File: src/rtl/column_shift_loader_if.sv
// Bus between the stimulus source and the per-column serial loader:
// shift/preload/clear controls in, column image and window handshake out.
interface column_shift_loader_if #(
  parameter int unsigned N = 4
);
  localparam int unsigned COLS  = 2 * N - 1;
  localparam int unsigned TOTAL = N * N;
  localparam int unsigned CW    = $clog2(N + 1);

  logic             clr;
  logic             en;
  logic             in_ready;
  logic [COLS-1:0]  ser_in;
  logic             par_load;
  logic [TOTAL-1:0] par_in;
  logic [TOTAL-1:0] cols_out;
  logic             out_valid;
  logic             out_ready;
  logic [CW-1:0]    fill_cnt;

  modport slave (
    input  clr, en, ser_in, par_load, par_in, out_ready,
    output in_ready, cols_out, out_valid, fill_cnt
  );

  modport master (
    output clr, en, ser_in, par_load, par_in, out_ready,
    input  in_ready, cols_out, out_valid, fill_cnt
  );
endinterface

File: src/rtl/column_shift_loader.sv
// Per-column serial loader with triangular column heights, preload, fill
// tracking and a sliding (MODE=0) or block (MODE=1) output window.
module column_shift_loader #(
  parameter int unsigned N    = 4,
  parameter int unsigned MODE = 0
) (
  input logic                 clk,
  input logic                 rst,
  column_shift_loader_if.slave bus
);
  localparam int unsigned COLS  = 2 * N - 1;
  localparam int unsigned TOTAL = N * N;
  localparam int unsigned CW    = $clog2(N + 1);
  localparam logic [CW-1:0] FULL = CW'(N);

  function automatic int unsigned col_h(input int unsigned c);
    return (c + 1 < COLS - c) ? c + 1 : COLS - c;
  endfunction

  function automatic int unsigned col_off(input int unsigned c);
    int unsigned o;
    o = 0;
    for (int unsigned k = 0; k < c; k++) o += col_h(k);
    return o;
  endfunction

  function automatic logic [TOTAL-1:0] base_mask();
    logic [TOTAL-1:0] m;
    m = '0;
    for (int unsigned c = 0; c < COLS; c++) m[col_off(c)] = 1'b1;
    return m;
  endfunction

  function automatic logic [TOTAL-1:0] spread(input logic [COLS-1:0] s);
    logic [TOTAL-1:0] v;
    v = '0;
    for (int unsigned c = 0; c < COLS; c++) v[col_off(c)] = s[c];
    return v;
  endfunction

  localparam logic [TOTAL-1:0] BASE = base_mask();

  logic [TOTAL-1:0] data_q, data_d;
  logic [CW-1:0]    fill_q, fill_d;
  logic             valid;
  logic             in_rdy;
  logic             fire;
  logic             hs;
  logic [TOTAL-1:0] shifted;

  assign valid  = (fill_q == FULL);
  assign in_rdy = (MODE == 0) ? 1'b1 : (!valid || bus.out_ready);
  assign fire   = bus.en && in_rdy;
  assign hs     = (MODE != 0) && valid && bus.out_ready;

  // Columns are contiguous, so one left shift of the whole image moves every
  // column up by one; each column's bottom bit is then replaced by its serial
  // input, which also discards the bit spilled from the column below.
  assign shifted = ((data_q << 1) & ~BASE) | spread(bus.ser_in);

  always_comb begin
    data_d = data_q;
    fill_d = fill_q;
    if (bus.clr) begin
      data_d = '0;
      fill_d = '0;
    end else if (bus.par_load) begin
      data_d = bus.par_in;
      fill_d = FULL;
    end else begin
      if (fire) data_d = shifted;
      if (hs)                         fill_d = fire ? CW'(1) : '0;
      else if (fire && fill_q != FULL) fill_d = fill_q + 1'b1;
    end
  end

  always_ff @(posedge clk) begin
    if (rst) begin
      data_q <= '0;
      fill_q <= '0;
    end else begin
      data_q <= data_d;
      fill_q <= fill_d;
    end
  end

  assign bus.in_ready  = in_rdy;
  assign bus.cols_out  = data_q;
  assign bus.out_valid = valid;
  assign bus.fill_cnt  = fill_q;
endmodule
File: src/flat_wrapper.sv
// flat-port wrapper written by rule: the top's interface ports become plain ports
module column_shift_loader_flat 
#(
  parameter int unsigned N    = 4,
  parameter int unsigned MODE = 0
)
  (clk, rst, bus_clr, bus_en, bus_ser_in, bus_par_load, bus_par_in, bus_out_ready, bus_in_ready, bus_cols_out, bus_out_valid, bus_fill_cnt);
  column_shift_loader_if #(.N(N)) bus_i ();
  input logic clk;
  input logic rst;
  input wire logic [$bits(bus_i.clr)-1:0] bus_clr;
  input wire logic [$bits(bus_i.en)-1:0] bus_en;
  input wire logic [$bits(bus_i.ser_in)-1:0] bus_ser_in;
  input wire logic [$bits(bus_i.par_load)-1:0] bus_par_load;
  input wire logic [$bits(bus_i.par_in)-1:0] bus_par_in;
  input wire logic [$bits(bus_i.out_ready)-1:0] bus_out_ready;
  output wire logic [$bits(bus_i.in_ready)-1:0] bus_in_ready;
  output wire logic [$bits(bus_i.cols_out)-1:0] bus_cols_out;
  output wire logic [$bits(bus_i.out_valid)-1:0] bus_out_valid;
  output wire logic [$bits(bus_i.fill_cnt)-1:0] bus_fill_cnt;
  assign bus_i.clr = bus_clr;
  assign bus_i.en = bus_en;
  assign bus_i.ser_in = bus_ser_in;
  assign bus_i.par_load = bus_par_load;
  assign bus_i.par_in = bus_par_in;
  assign bus_i.out_ready = bus_out_ready;
  assign bus_in_ready = bus_i.in_ready;
  assign bus_cols_out = bus_i.cols_out;
  assign bus_out_valid = bus_i.out_valid;
  assign bus_fill_cnt = bus_i.fill_cnt;
  column_shift_loader #(.N(N), .MODE(MODE)) u_core (.clk(clk), .rst(rst), .bus(bus_i));
endmodule
File: config.mk
export PLATFORM = asap7
export DESIGN_NAME = column_shift_loader_flat
export DESIGN_NICKNAME = d
export VERILOG_FILES = /design/src/rtl/column_shift_loader_if.sv /design/src/rtl/column_shift_loader.sv /design/src/flat_wrapper.sv
export SDC_FILE = /design/constraint.sdc
export NUM_CORES = 1
export LEC_CHECK = 0
export BUFFER_PORTS_ARGS = -buffer_cell BUFx2_ASAP7_75t_R
export CORE_MARGIN = 1
export CORE_UTILIZATION = 48
export CORNER = TC
export CTS_CLUSTER_DIAMETER = 50
export DETAILED_ROUTE_END_ITERATION = 6
export GPL_ROUTABILITY_DRIVEN = 0
export PLACE_DENSITY = 0.8
export SKIP_CTS_REPAIR_TIMING = 1
export SLEW_MARGIN = 20
export SYNTH_ARGS = -nofsm -noshare
export SYNTH_HDL_FRONTEND = slang
export SYNTH_SLANG_ARGS = --single-unit
File: constraint.sdc
# times in ps, capacitances in fF
create_clock -name clk -period 210 [get_ports clk]
set_clock_uncertainty 20 [all_clocks]
set_input_delay 21 -clock clk [delete_from_list [all_inputs] [get_ports clk]]
set_output_delay 21 -clock clk [all_outputs]
set_load 5 [all_outputs]
* Word-level counts from Yosys, hierarchy flattened *
Cells that the tools add are included.

operators by class
  mux-type cells = 4
  equal/unequal tests = 2
  add/sub/neg operators = 1
  bitwise operators = 1
  reductions and logical operators = 5

operator list
  kind                 count
  $mux 16              2
  $or 15x16->16        1
  $mux 3               2
  $reduce_bool 2->1    2
  $add 3x1->3 const B  1
  $eq 3x3->1 const B   1
  $ne 3x3->1 const B   1
  $reduce_or 3->1      1
  $reduce_or 2->1      1
  $logic_and 1x1->1    1

storage, ports and cells
  register bits after elaboration = 19
  word-level logic and storage cells = 16
  output and inout port bits = 21
  bits of input ports = 29

* Logic depth before layout (Yosys ltp) *
Gate-level depths: netlist of run 1.

  depth in word-level cells = 4
  depth in mapped cells = 5
  gate-level depth less buffers = 3

* Worst setup path before layout of run 1 *
Ideal clock, no wire load.

  path kind = reg-to-reg
  start = reg u_core.fill_q[0] (netlist: u_core.bus.fill_cnt[0])
  end = reg u_core.fill_q[2] (netlist: u_core.bus.fill_cnt[2])
  cell stages (with the launch flop) = 4
  data required time = 169.9 ps
  clock period less this slack = 197.6 ps
  data arrival time = 157.5 ps
  slack = 12.4 ps
  path through = DFFHQNx1 -> INVx1 -> AND3x1 -> OA211x2

between the ends
  longest elaborated chain between the ends = 3

ends and longest elaborated chain
  what                                                RTL line                   text
  start: declaration                                  column_shift_loader.sv:44  logic [CW-1:0] fill_q, fill_d;
  start signal: assignment                            column_shift_loader.sv:83  fill_q <= fill_d;
  $add 3x1->3 / $ne 3x3->1 (equally long branches)    column_shift_loader.sv:73  else if (fire && fill_q != FULL) fill_d = fill_q + 1'b1;
  $mux 3 / $logic_and 1x1->1 (equally long branches)  column_shift_loader.sv:73
  $mux 3 / $reduce_bool 2->1 (equally long branches)  n/a

Several ways; a longest one is shown, not always the timed one. The select of a mux whose other input is x is not followed.
A chain may end at the register's enable or synchronous reset.

* Final worst setup path of run 1 *
  start = reg u_core.fill_q[2] (netlist: u_core.bus.fill_cnt[2])
  end = out bus_out_valid

between the ends
  longest elaborated chain between the ends = 1

ends and longest elaborated chain
  what              RTL line                   text
  $eq 3x3->1        column_shift_loader.sv:51  assign valid = (fill_q == FULL);
  end: declaration  flat_wrapper.sv:19         output wire logic [$bits(bus_i.out_valid)-1:0] bus_out_valid;

Every way passes these cells.

==> flow_metrics.tcl, run 1 <==
set metrics [dict create \
    clkPwrFrac_pct 22.3 \
    critPathKind "register to output pin" \
    drc_errors 0 \
    synth_area_sq_um 15.19 \
    p_sw_share_pct 28.50 \
    clk_path_buf_depth 2 \
    cts_tree "built" \
    via_per_inst 5.721 \
    seq_area_frac_synth_pct 36.47 \
    die_w_um 7.625 \
    seqPwrFrac_pct 49.0 \
    diodes 0 \
    cp_slowest_stage_delay_ps 64 \
    p_int_mw 0.1671 \
    dp_hpwl_um 231 \
    grt_max_degree 23 \
    htree_levels 1 \
    yosys_warnings 1 \
    area_delta_synth_final_pct 44.44 \
    timing.fmax_ghz 4.429 \
    grt_pass1_vias 1198 \
    startpoint_type "register" \
    finalMaxSlewViolations 0 \
    powerDensity_nw_per_um2 10650 \
    period_needed_ps 225.8 \
    cts_made_buffers 3 \
    finalHoldViolations 0 \
    ys_ff_latch 19 \
    core_area_sq_um 30.03 \
    crit_chain "INVx1 -> AND3x1 -> BUFx3" \
    whs_ps 7.025 \
    path_clk_slew_ps 33 \
    floorplan.initialDensity_pct 50.58 \
    synthCells 127 \
    grt.total_usage_pct 6.528 \
    root_buffer "BUFx2" \
    crit_buf_inv 2 \
    drt_iter0_markers 13 \
    share_comb_of_total_power_pct 28.7 \
    crit_fanout 3 \
    mostFrequentLayoutCells "75 x BUFx2, 19 x INVx1, 19 x DFFHQNx1" \
    place_area_sq_um 19.11 \
    crit_path_top_delay_cell "DFFHQNx1" \
    crit_family "flip-flops" \
    status "finished, violations left" \
    synth_nets 156 \
    maxCapViolCount 0 \
    leakagePower_nw 20.35 \
    placementRows 20 \
    end_kind "output pin" \
    first_pass_iters 2 \
    syn_avg_cell_area_sq_um 0.1196 \
    num_vias 1396 \
    violations "negative setup slack" \
    synth_flop_cell "DFFHQNx1" \
    drive_above_1_share_pct 65.20 \
    final_common_cell "BUFx2" \
    ant_nets 0 \
    final_area_sq_um 21.94 \
    worstSkewPairLatency_ps 46 \
    ir_drop_v 0.007194 \
    rsz0062_at_grt "true" \
    fin_cells 244 \
    grt_pass1_wl_um 494 \
    io_buffers 47 \
    io_pins 50 \
    nets 234 \
    crit_required_ps 169 \
    slew-limit-headroom_pct 64.42 \
    worstHoldPathType "input pin to register" \
    tightest_slew_ps 113.9 \
    wl_per_cell_um 1.406 \
    setup_viol 1 \
    place_inst 208 \
    die_h_um 7.625 \
    layout_setup_ws_ps -15.79 \
    cp.arrival_ps 185 \
    synthArstFlopShare_pct 0 \
    die-area_sq_um 58.14 \
    p_sw_mw 0.06664 \
    fin_crit_sh_pct 107.5 \
    synthDistinctLibCells 22 \
    routed_wirelength_um 343 \
    grt_overflow 0 \
    clkSinkCount 19 \
]
## layout make-up
class / instances / area [sq um]
inverters: 21 / 0.9769
repair buffers: 82 / 6.313
tie cells: 1 / 0.04374
flip-flops and latches: 19 / 5.540
clock buffers: 4 / 0.2916
multi-input cells: 77 / 7.611
well taps: 40 / 1.166
fillers: 156 / 8.092
## worst reg2reg max path, delay by kind of cell (launching register included)
family / cells / stage delay, ps
flip-flops: 1 / 63
buffers and inverters: 3 / 55
AND/OR/NAND/NOR: 1 / 32
AO/OA/AOI/OAI: 1 / 18
## final timing paths
kind	start	endpoint	slack (ps)	cells after the start
max	u_core.bus.fill_cnt[2]$_SDFFE_PP0P_	bus_out_valid	-16	3
min	rst	u_core.bus.fill_cnt[0]$_SDFFE_PP0P_	7	5
max reg2reg	u_core.bus.fill_cnt[0]$_SDFFE_PP0P_	u_core.bus.fill_cnt[1]$_SDFFE_PP0P_	13	5
min reg2reg	u_core.bus.fill_cnt[1]$_SDFFE_PP0P_	u_core.bus.fill_cnt[1]$_SDFFE_PP0P_	74	2
## layer usage
metal	vias up	GRT usage, %	wire length [um]
M2	699	12.79	122
M4	29	3.392	36
M6	0	0	0
M5	2	4.113	29
M3	104	12.08	154
M7	-	0	0
M1	562	-	-
## stage by stage
step / TNS (ps) / power (mW) / setup WS (ps) / utilization (%)
after detailed placement: 0 / 0.1757 / 21.49 / 63.64
after global routing: -23.46 / 0.2409 / -22.03 / 73.06
final: -15.79 / 0.2338 / -15.79 / 73.06
after CTS: -27.43 / 0.2243 / -22.37 / 64.61
after floorplan: 0 / 0.1618 / 12.37 / -
after global placement: 0 / 0.1752 / 23.45 / 63.64
## power by group through the flow
stage	logic [mW]	clock network, mW	registers (mW)
5_1_grt	0.0699	0.0563	0.115
4_1_cts	0.0565	0.0531	0.115
3_3_place_gp	0.0559	0	0.119
2_1_floorplan	0.0429	0	0.119
3_5_place_dp	0.0564	0	0.119
6_report	0.0670	0.0522	0.115
## synthesized netlist by cell type (2+ instances only)
cell      instances  share of area (%)
OA211x2          16                 12
AND2x2           15                8.6
AND3x1            2                1.2
NAND2x1          10                5.8
BUFx2             4                1.9
OA21x2           11                7.4
NOR2x1            9                5.2
INVx1            20                5.8
DFFHQNx1         19                 36
BUFx6f            2                1.9
AND2x4            2                1.9
OR3x1             7                4.0
## state kept, by name, summed over array words and instances (netlist names)
signal               flops
u_core.bus.cols_out     16
u_core.bus.fill_cnt      3
## cell families (layout without fill, tap and decap cells)
group | count (synthesis) | count (layout) | share of synthesized area, %
compound gates | 28 | 28 | 20.25
xor+xnor | 1 | 1 | 1.056
buf+inv | 30 | 107 | 13.15
flops | 19 | 19 | 36.47
other cells | 1 | 1 | 0.2879
simple gates | 48 | 48 | 28.79
Note: power is estimated with default switching activity, not from simulation.
==> inputs of run 2 (changes only) <==
Settings changed: CORE_UTILIZATION 48 to 40, CTS_CLUSTER_DIAMETER 50 to 40, PLACE_DENSITY 0.8 to 0.69.
==> flow_metrics.tcl, run 2 (synthesis gave the netlist of run 1 again) <==
set metrics [dict create \
    seqPwrFrac_pct 49.2 \
    dp_hpwl_um 231.6 \
    clkSinkCount 19 \
    finalMaxSlewViolations 0 \
    dp_slack_ps 18.51 \
    io_pins 50 \
    floorplan.initialDensity_pct 41.91 \
    period_needed_ps 225.7 \
    min_from "bus_par_in[2]" \
    largest_reg_flops 16 \
    startpoint "u_core.bus.fill_cnt[2]$_SDFFE_PP0P_" \
    placementRows 22 \
    path_clk_slew_ps 32 \
    area_delta_synth_final_pct 43.86 \
    drive_above_1_share_pct 64.53 \
    r2r_slack_ps 7 \
    p_sw_mw 0.06664 \
    die_h_um 8.162 \
    rsz0062_at_grt "true" \
    grt_pass1_vias 1214 \
    clk_path_buf_depth 2 \
    slew-limit-headroom_pct 64.24 \
    grt.total_usage_pct 5.708 \
    io_buffers 47 \
    place_area_sq_um 19.23 \
    maxCapViolCount 0 \
    worstSkewPairLatency_ps 46 \
    whs_ps 7.946 \
    fillers 204 \
    diodes 0 \
    crit_required_ps 169 \
    crit_buf_inv 2 \
    critPathKind "register to output pin" \
    share_comb_of_total_power_pct 28.3 \
    tightest_slew_ps 114.4 \
    final_common_cell "BUFx2" \
    p_sw_share_pct 28.60 \
    cp.arrival_ps 185 \
    ir_drop_v 0.003475 \
    status "finished, violations left" \
    leakagePower_nw 19.83 \
    crit_family "flip-flops" \
    cts_tree "built" \
    setup_viol 2 \
    routed_wirelength_um 340 \
    num_vias 1312 \
    drc_errors 0 \
    nets 233 \
    htree_levels 1 \
    timing.rr.start "u_core.bus.fill_cnt[0]$_SDFFE_PP0P_" \
    grt_overflow 0 \
    violations "negative setup slack" \
    final_area_sq_um 21.86 \
    clkPwrFrac_pct 22.5 \
    grt_max_degree 21 \
    crit_chain "INVx1 -> AND3x1 -> BUFx3" \
    cp_slowest_stage_delay_ps 64 \
    finalHoldViolations 0 \
    timing.fmax_ghz 4.431 \
    wl_per_cell_um 1.377 \
    ant_nets 0 \
    postLayoutCoreUtil_pct 60.30 \
    powerDensity_nw_per_um2 10660 \
    root_buffer "BUFx2" \
    crit_path_top_delay_cell "DFFHQNx1" \
    drt_iter0_markers 22 \
    die_w_um 8.162 \
    end_kind "output pin" \
    layout_setup_ws_ps -15.70 \
    startpoint_type "register" \
    fin_crit_sh_pct 107.5 \
    crit_fanout 3 \
    grt_pass1_wl_um 497 \
    die-area_sq_um 66.62 \
    mostFrequentLayoutCells "77 x BUFx2, 20 x INVx1, 19 x DFFHQNx1" \
    p_int_mw 0.1664 \
    worstHoldPathType "input pin to register" \
    core_area_sq_um 36.25 \
    via_per_inst 5.312 \
    first_pass_iters 2 \
    cts_made_buffers 3 \
]
## run 2: path summary, 6_finish.rpt
kind                                          to  cells past startpoint
max                                bus_out_valid                      3
min          u_core.bus.cols_out[2]$_SDFFE_PP0P_                      4
max reg2reg  u_core.bus.fill_cnt[0]$_SDFFE_PP0P_                      4
min reg2reg  u_core.bus.fill_cnt[2]$_SDFFE_PP0P_                      2
## run 2: worst reg2reg max path: stages (launching register included)
cell      delay (ps)
DFFHQNx1          68
BUFx3             27
XOR2x2            27
OR4x1             41
NOR2x1            12
## run 2: area by class of cell
cell class,count,area (sq um),area share (%)
tie cells,1,0.04374,0.2001
multi-input cells,77,7.611,34.82
well taps,44,1.283,5.871
clock buffers,4,0.2916,1.334
flip-flops and latches,19,5.540,25.35
inverters,21,0.9477,4.336
repair buffers,81,6.138,28.09
## run 2: metal layers
metal	track usage (%)	wire (um)
M7	0	0
M6	0	0
M5	2.794	19
M4	3.715	33
M3	9.400	142
M2	12.56	144
## run 2: power groups by stage
stage / combinational (mW) / sequential (mW) / clock, mW
CTS: 0.0567 / 0.115 / 0.0538
finish: 0.0659 / 0.115 / 0.0525
floorplan: 0.0429 / 0.119 / 0
detailed placement: 0.0565 / 0.119 / 0
global placement: 0.0562 / 0.119 / 0
global route: 0.0689 / 0.115 / 0.0563
## run 2: through the flow
step / power [mW] / TNS [ps] / cells
after floorplan: 0.1618 / 0 / 127
after global placement: 0.1755 / 0 / 212
after detailed placement: 0.1758 / 0 / 212
after CTS: 0.2251 / -28.57 / 216
after global routing: 0.2401 / -27.35 / 247
final: 0.2330 / -15.94 / 247
==> inputs of run 3 (changes only) <==
Settings changed: SLEW_MARGIN 20 to 15.
Clock period 210 ps to 220 ps, I/O delays scaled along.
==> flow_metrics.tcl, run 3 (synthesis gave the netlist of run 1 again) <==
set metrics [dict create \
    status "finished, violations left" \
    violations "negative setup slack" \
    nets 233 \
    wl_per_cell_um 1.348 \
    die-area_sq_um 66.62 \
    clkPwrFrac_pct 22.9 \
    place_inst 212 \
    clkSinkCount 19 \
    share_comb_of_total_power_pct 28.1 \
    diodes 0 \
    cp.arrival_ps 184 \
    powerDensity_nw_per_um2 10260 \
    fillers 211 \
    root_buffer "BUFx2" \
    p_sw_mw 0.06477 \
    via_per_inst 5.296 \
    seqPwrFrac_pct 48.9 \
    layout_setup_ws_ps -6.206 \
    p_sw_share_pct 28.97 \
    critPathKind "register to output pin" \
    num_vias 1308 \
    fin_cells 247 \
    end_kind "output pin" \
    clk_path_buf_depth 2 \
    core_area_sq_um 36.25 \
    startpoint_type "register" \
    finalMaxSlewViolations 0 \
    floorplan.initialDensity_pct 41.91 \
    tightest_slew_ps 113.3 \
    p_int_mw 0.1588 \
    crit_required_ps 178 \
    routed_wirelength_um 333 \
    final_common_cell "BUFx2" \
    finalPower_mw 0.2236 \
    first_pass_iters 2 \
    drc_errors 0 \
    placementRows 22 \
    ir_drop_v 0.003036 \
    grt.total_usage_pct 5.633 \
    maxCapViolCount 0 \
    drive_above_1_share_pct 64.53 \
    path_clk_slew_ps 35 \
    timing.fmax_ghz 4.421 \
    grt_max_degree 19 \
    die_w_um 8.162 \
    worstSkewPairLatency_ps 46 \
    grt_pass1_vias 1185 \
    cts_made_buffers 3 \
    worstHoldPathType "input pin to register" \
    regArea_sq_um 5.540 \
    grt_overflow 0 \
    io_buffers 47 \
    crit_family "flip-flops" \
    crit_path_top_delay_cell "DFFHQNx1" \
    dp_hpwl_um 230.4 \
    cts_tree "built" \
    cp_slowest_stage_delay_ps 63 \
    leakagePower_nw 19.56 \
    setup_viol 1 \
    fin_crit_sh_pct 102.8 \
    multi_input_area_sq_um 7.611 \
    area_delta_synth_final_pct 43.38 \
    crit_fanout 3 \
    die_h_um 8.162 \
    mostFrequentLayoutCells "78 x BUFx2, 20 x INVx1, 19 x DFFHQNx1" \
    postLayoutCoreUtil_pct 60.10 \
    io_pins 50 \
    crit_buf_inv 2 \
    grt_pass1_wl_um 491 \
    slew-limit-headroom_pct 64.59 \
    finalHoldViolations 0 \
    period_needed_ps 226.2 \
    htree_levels 1 \
    largest_reg_flops 16 \
    drt_iter0_markers 28 \
    rsz0062_at_grt "true" \
    ant_nets 0 \
    crit_chain "INVx1 -> AND3x1 -> BUFx3" \
]
[run 3: cell count changes in the layout (fill, tap and decap cells not counted)]
cell and change:
BUFx2 +1, BUFx6f -1
[run 3: final timing paths]
path,start,to,slack (ps),cells past startpoint
max,u_core.bus.fill_cnt[2]$_SDFFE_PP0P_,bus_out_valid,-6,3
min,bus_par_in[13],u_core.bus.cols_out[13]$_SDFFE_PP0P_,8,4
max reg2reg,u_core.bus.fill_cnt[0]$_SDFFE_PP0P_,u_core.bus.fill_cnt[0]$_SDFFE_PP0P_,17,4
min reg2reg,u_core.bus.fill_cnt[1]$_SDFFE_PP0P_,u_core.bus.fill_cnt[1]$_SDFFE_PP0P_,71,2
[run 3: worst register-to-register path, stage delays in order, from the launching register on]
cell and delay [ps]:
DFFHQNx1 70, BUFx3 28, XOR2x2 26, OR4x1 40, NOR2x1 12
[run 3: power groups by stage]
stage          logic (mW)  registers (mW)  clock network (mW)
2_1_floorplan      0.0409           0.114                   0
3_3_place_gp       0.0534           0.114                   0
3_5_place_dp       0.0536           0.114                   0
4_1_cts            0.0537           0.110              0.0511
5_1_grt            0.0657           0.110              0.0543
6_report           0.0629           0.109              0.0513
[run 3: layout make-up]
type | instances | share of cell area (%)
timing repair buffer | 81 | 27.84
tie | 1 | 0.2008
inverter | 21 | 4.351
clock buffer | 4 | 1.339
multi-input combinational | 77 | 34.94
sequential | 19 | 25.44
tap | 44 | 5.890
[run 3: metal layers]
layer  routed length [um]  GRT usage (%)  up-vias
M4                     37          3.777       19
M7                      0              0        -
M1                      -              -      560
M5                     17          1.689        0
M3                    136          9.113       82
M6                      0              0        0
M2                    142          13.41      647
[run 3: through the flow]
step	setup TNS [ps]	instance area (sq um)	worst slack (ps)	hold slack [ps]
floorplan	0	15.19	22.37	12.09
global placement	0	19.17	16.75	30.38
detailed placement	0	19.17	17.12	31.59
CTS	-13.54	19.46	-13.54	-24.31
global route	-13.50	21.78	-11.96	6.191
finish	-6.206	21.78	-6.206	8.038
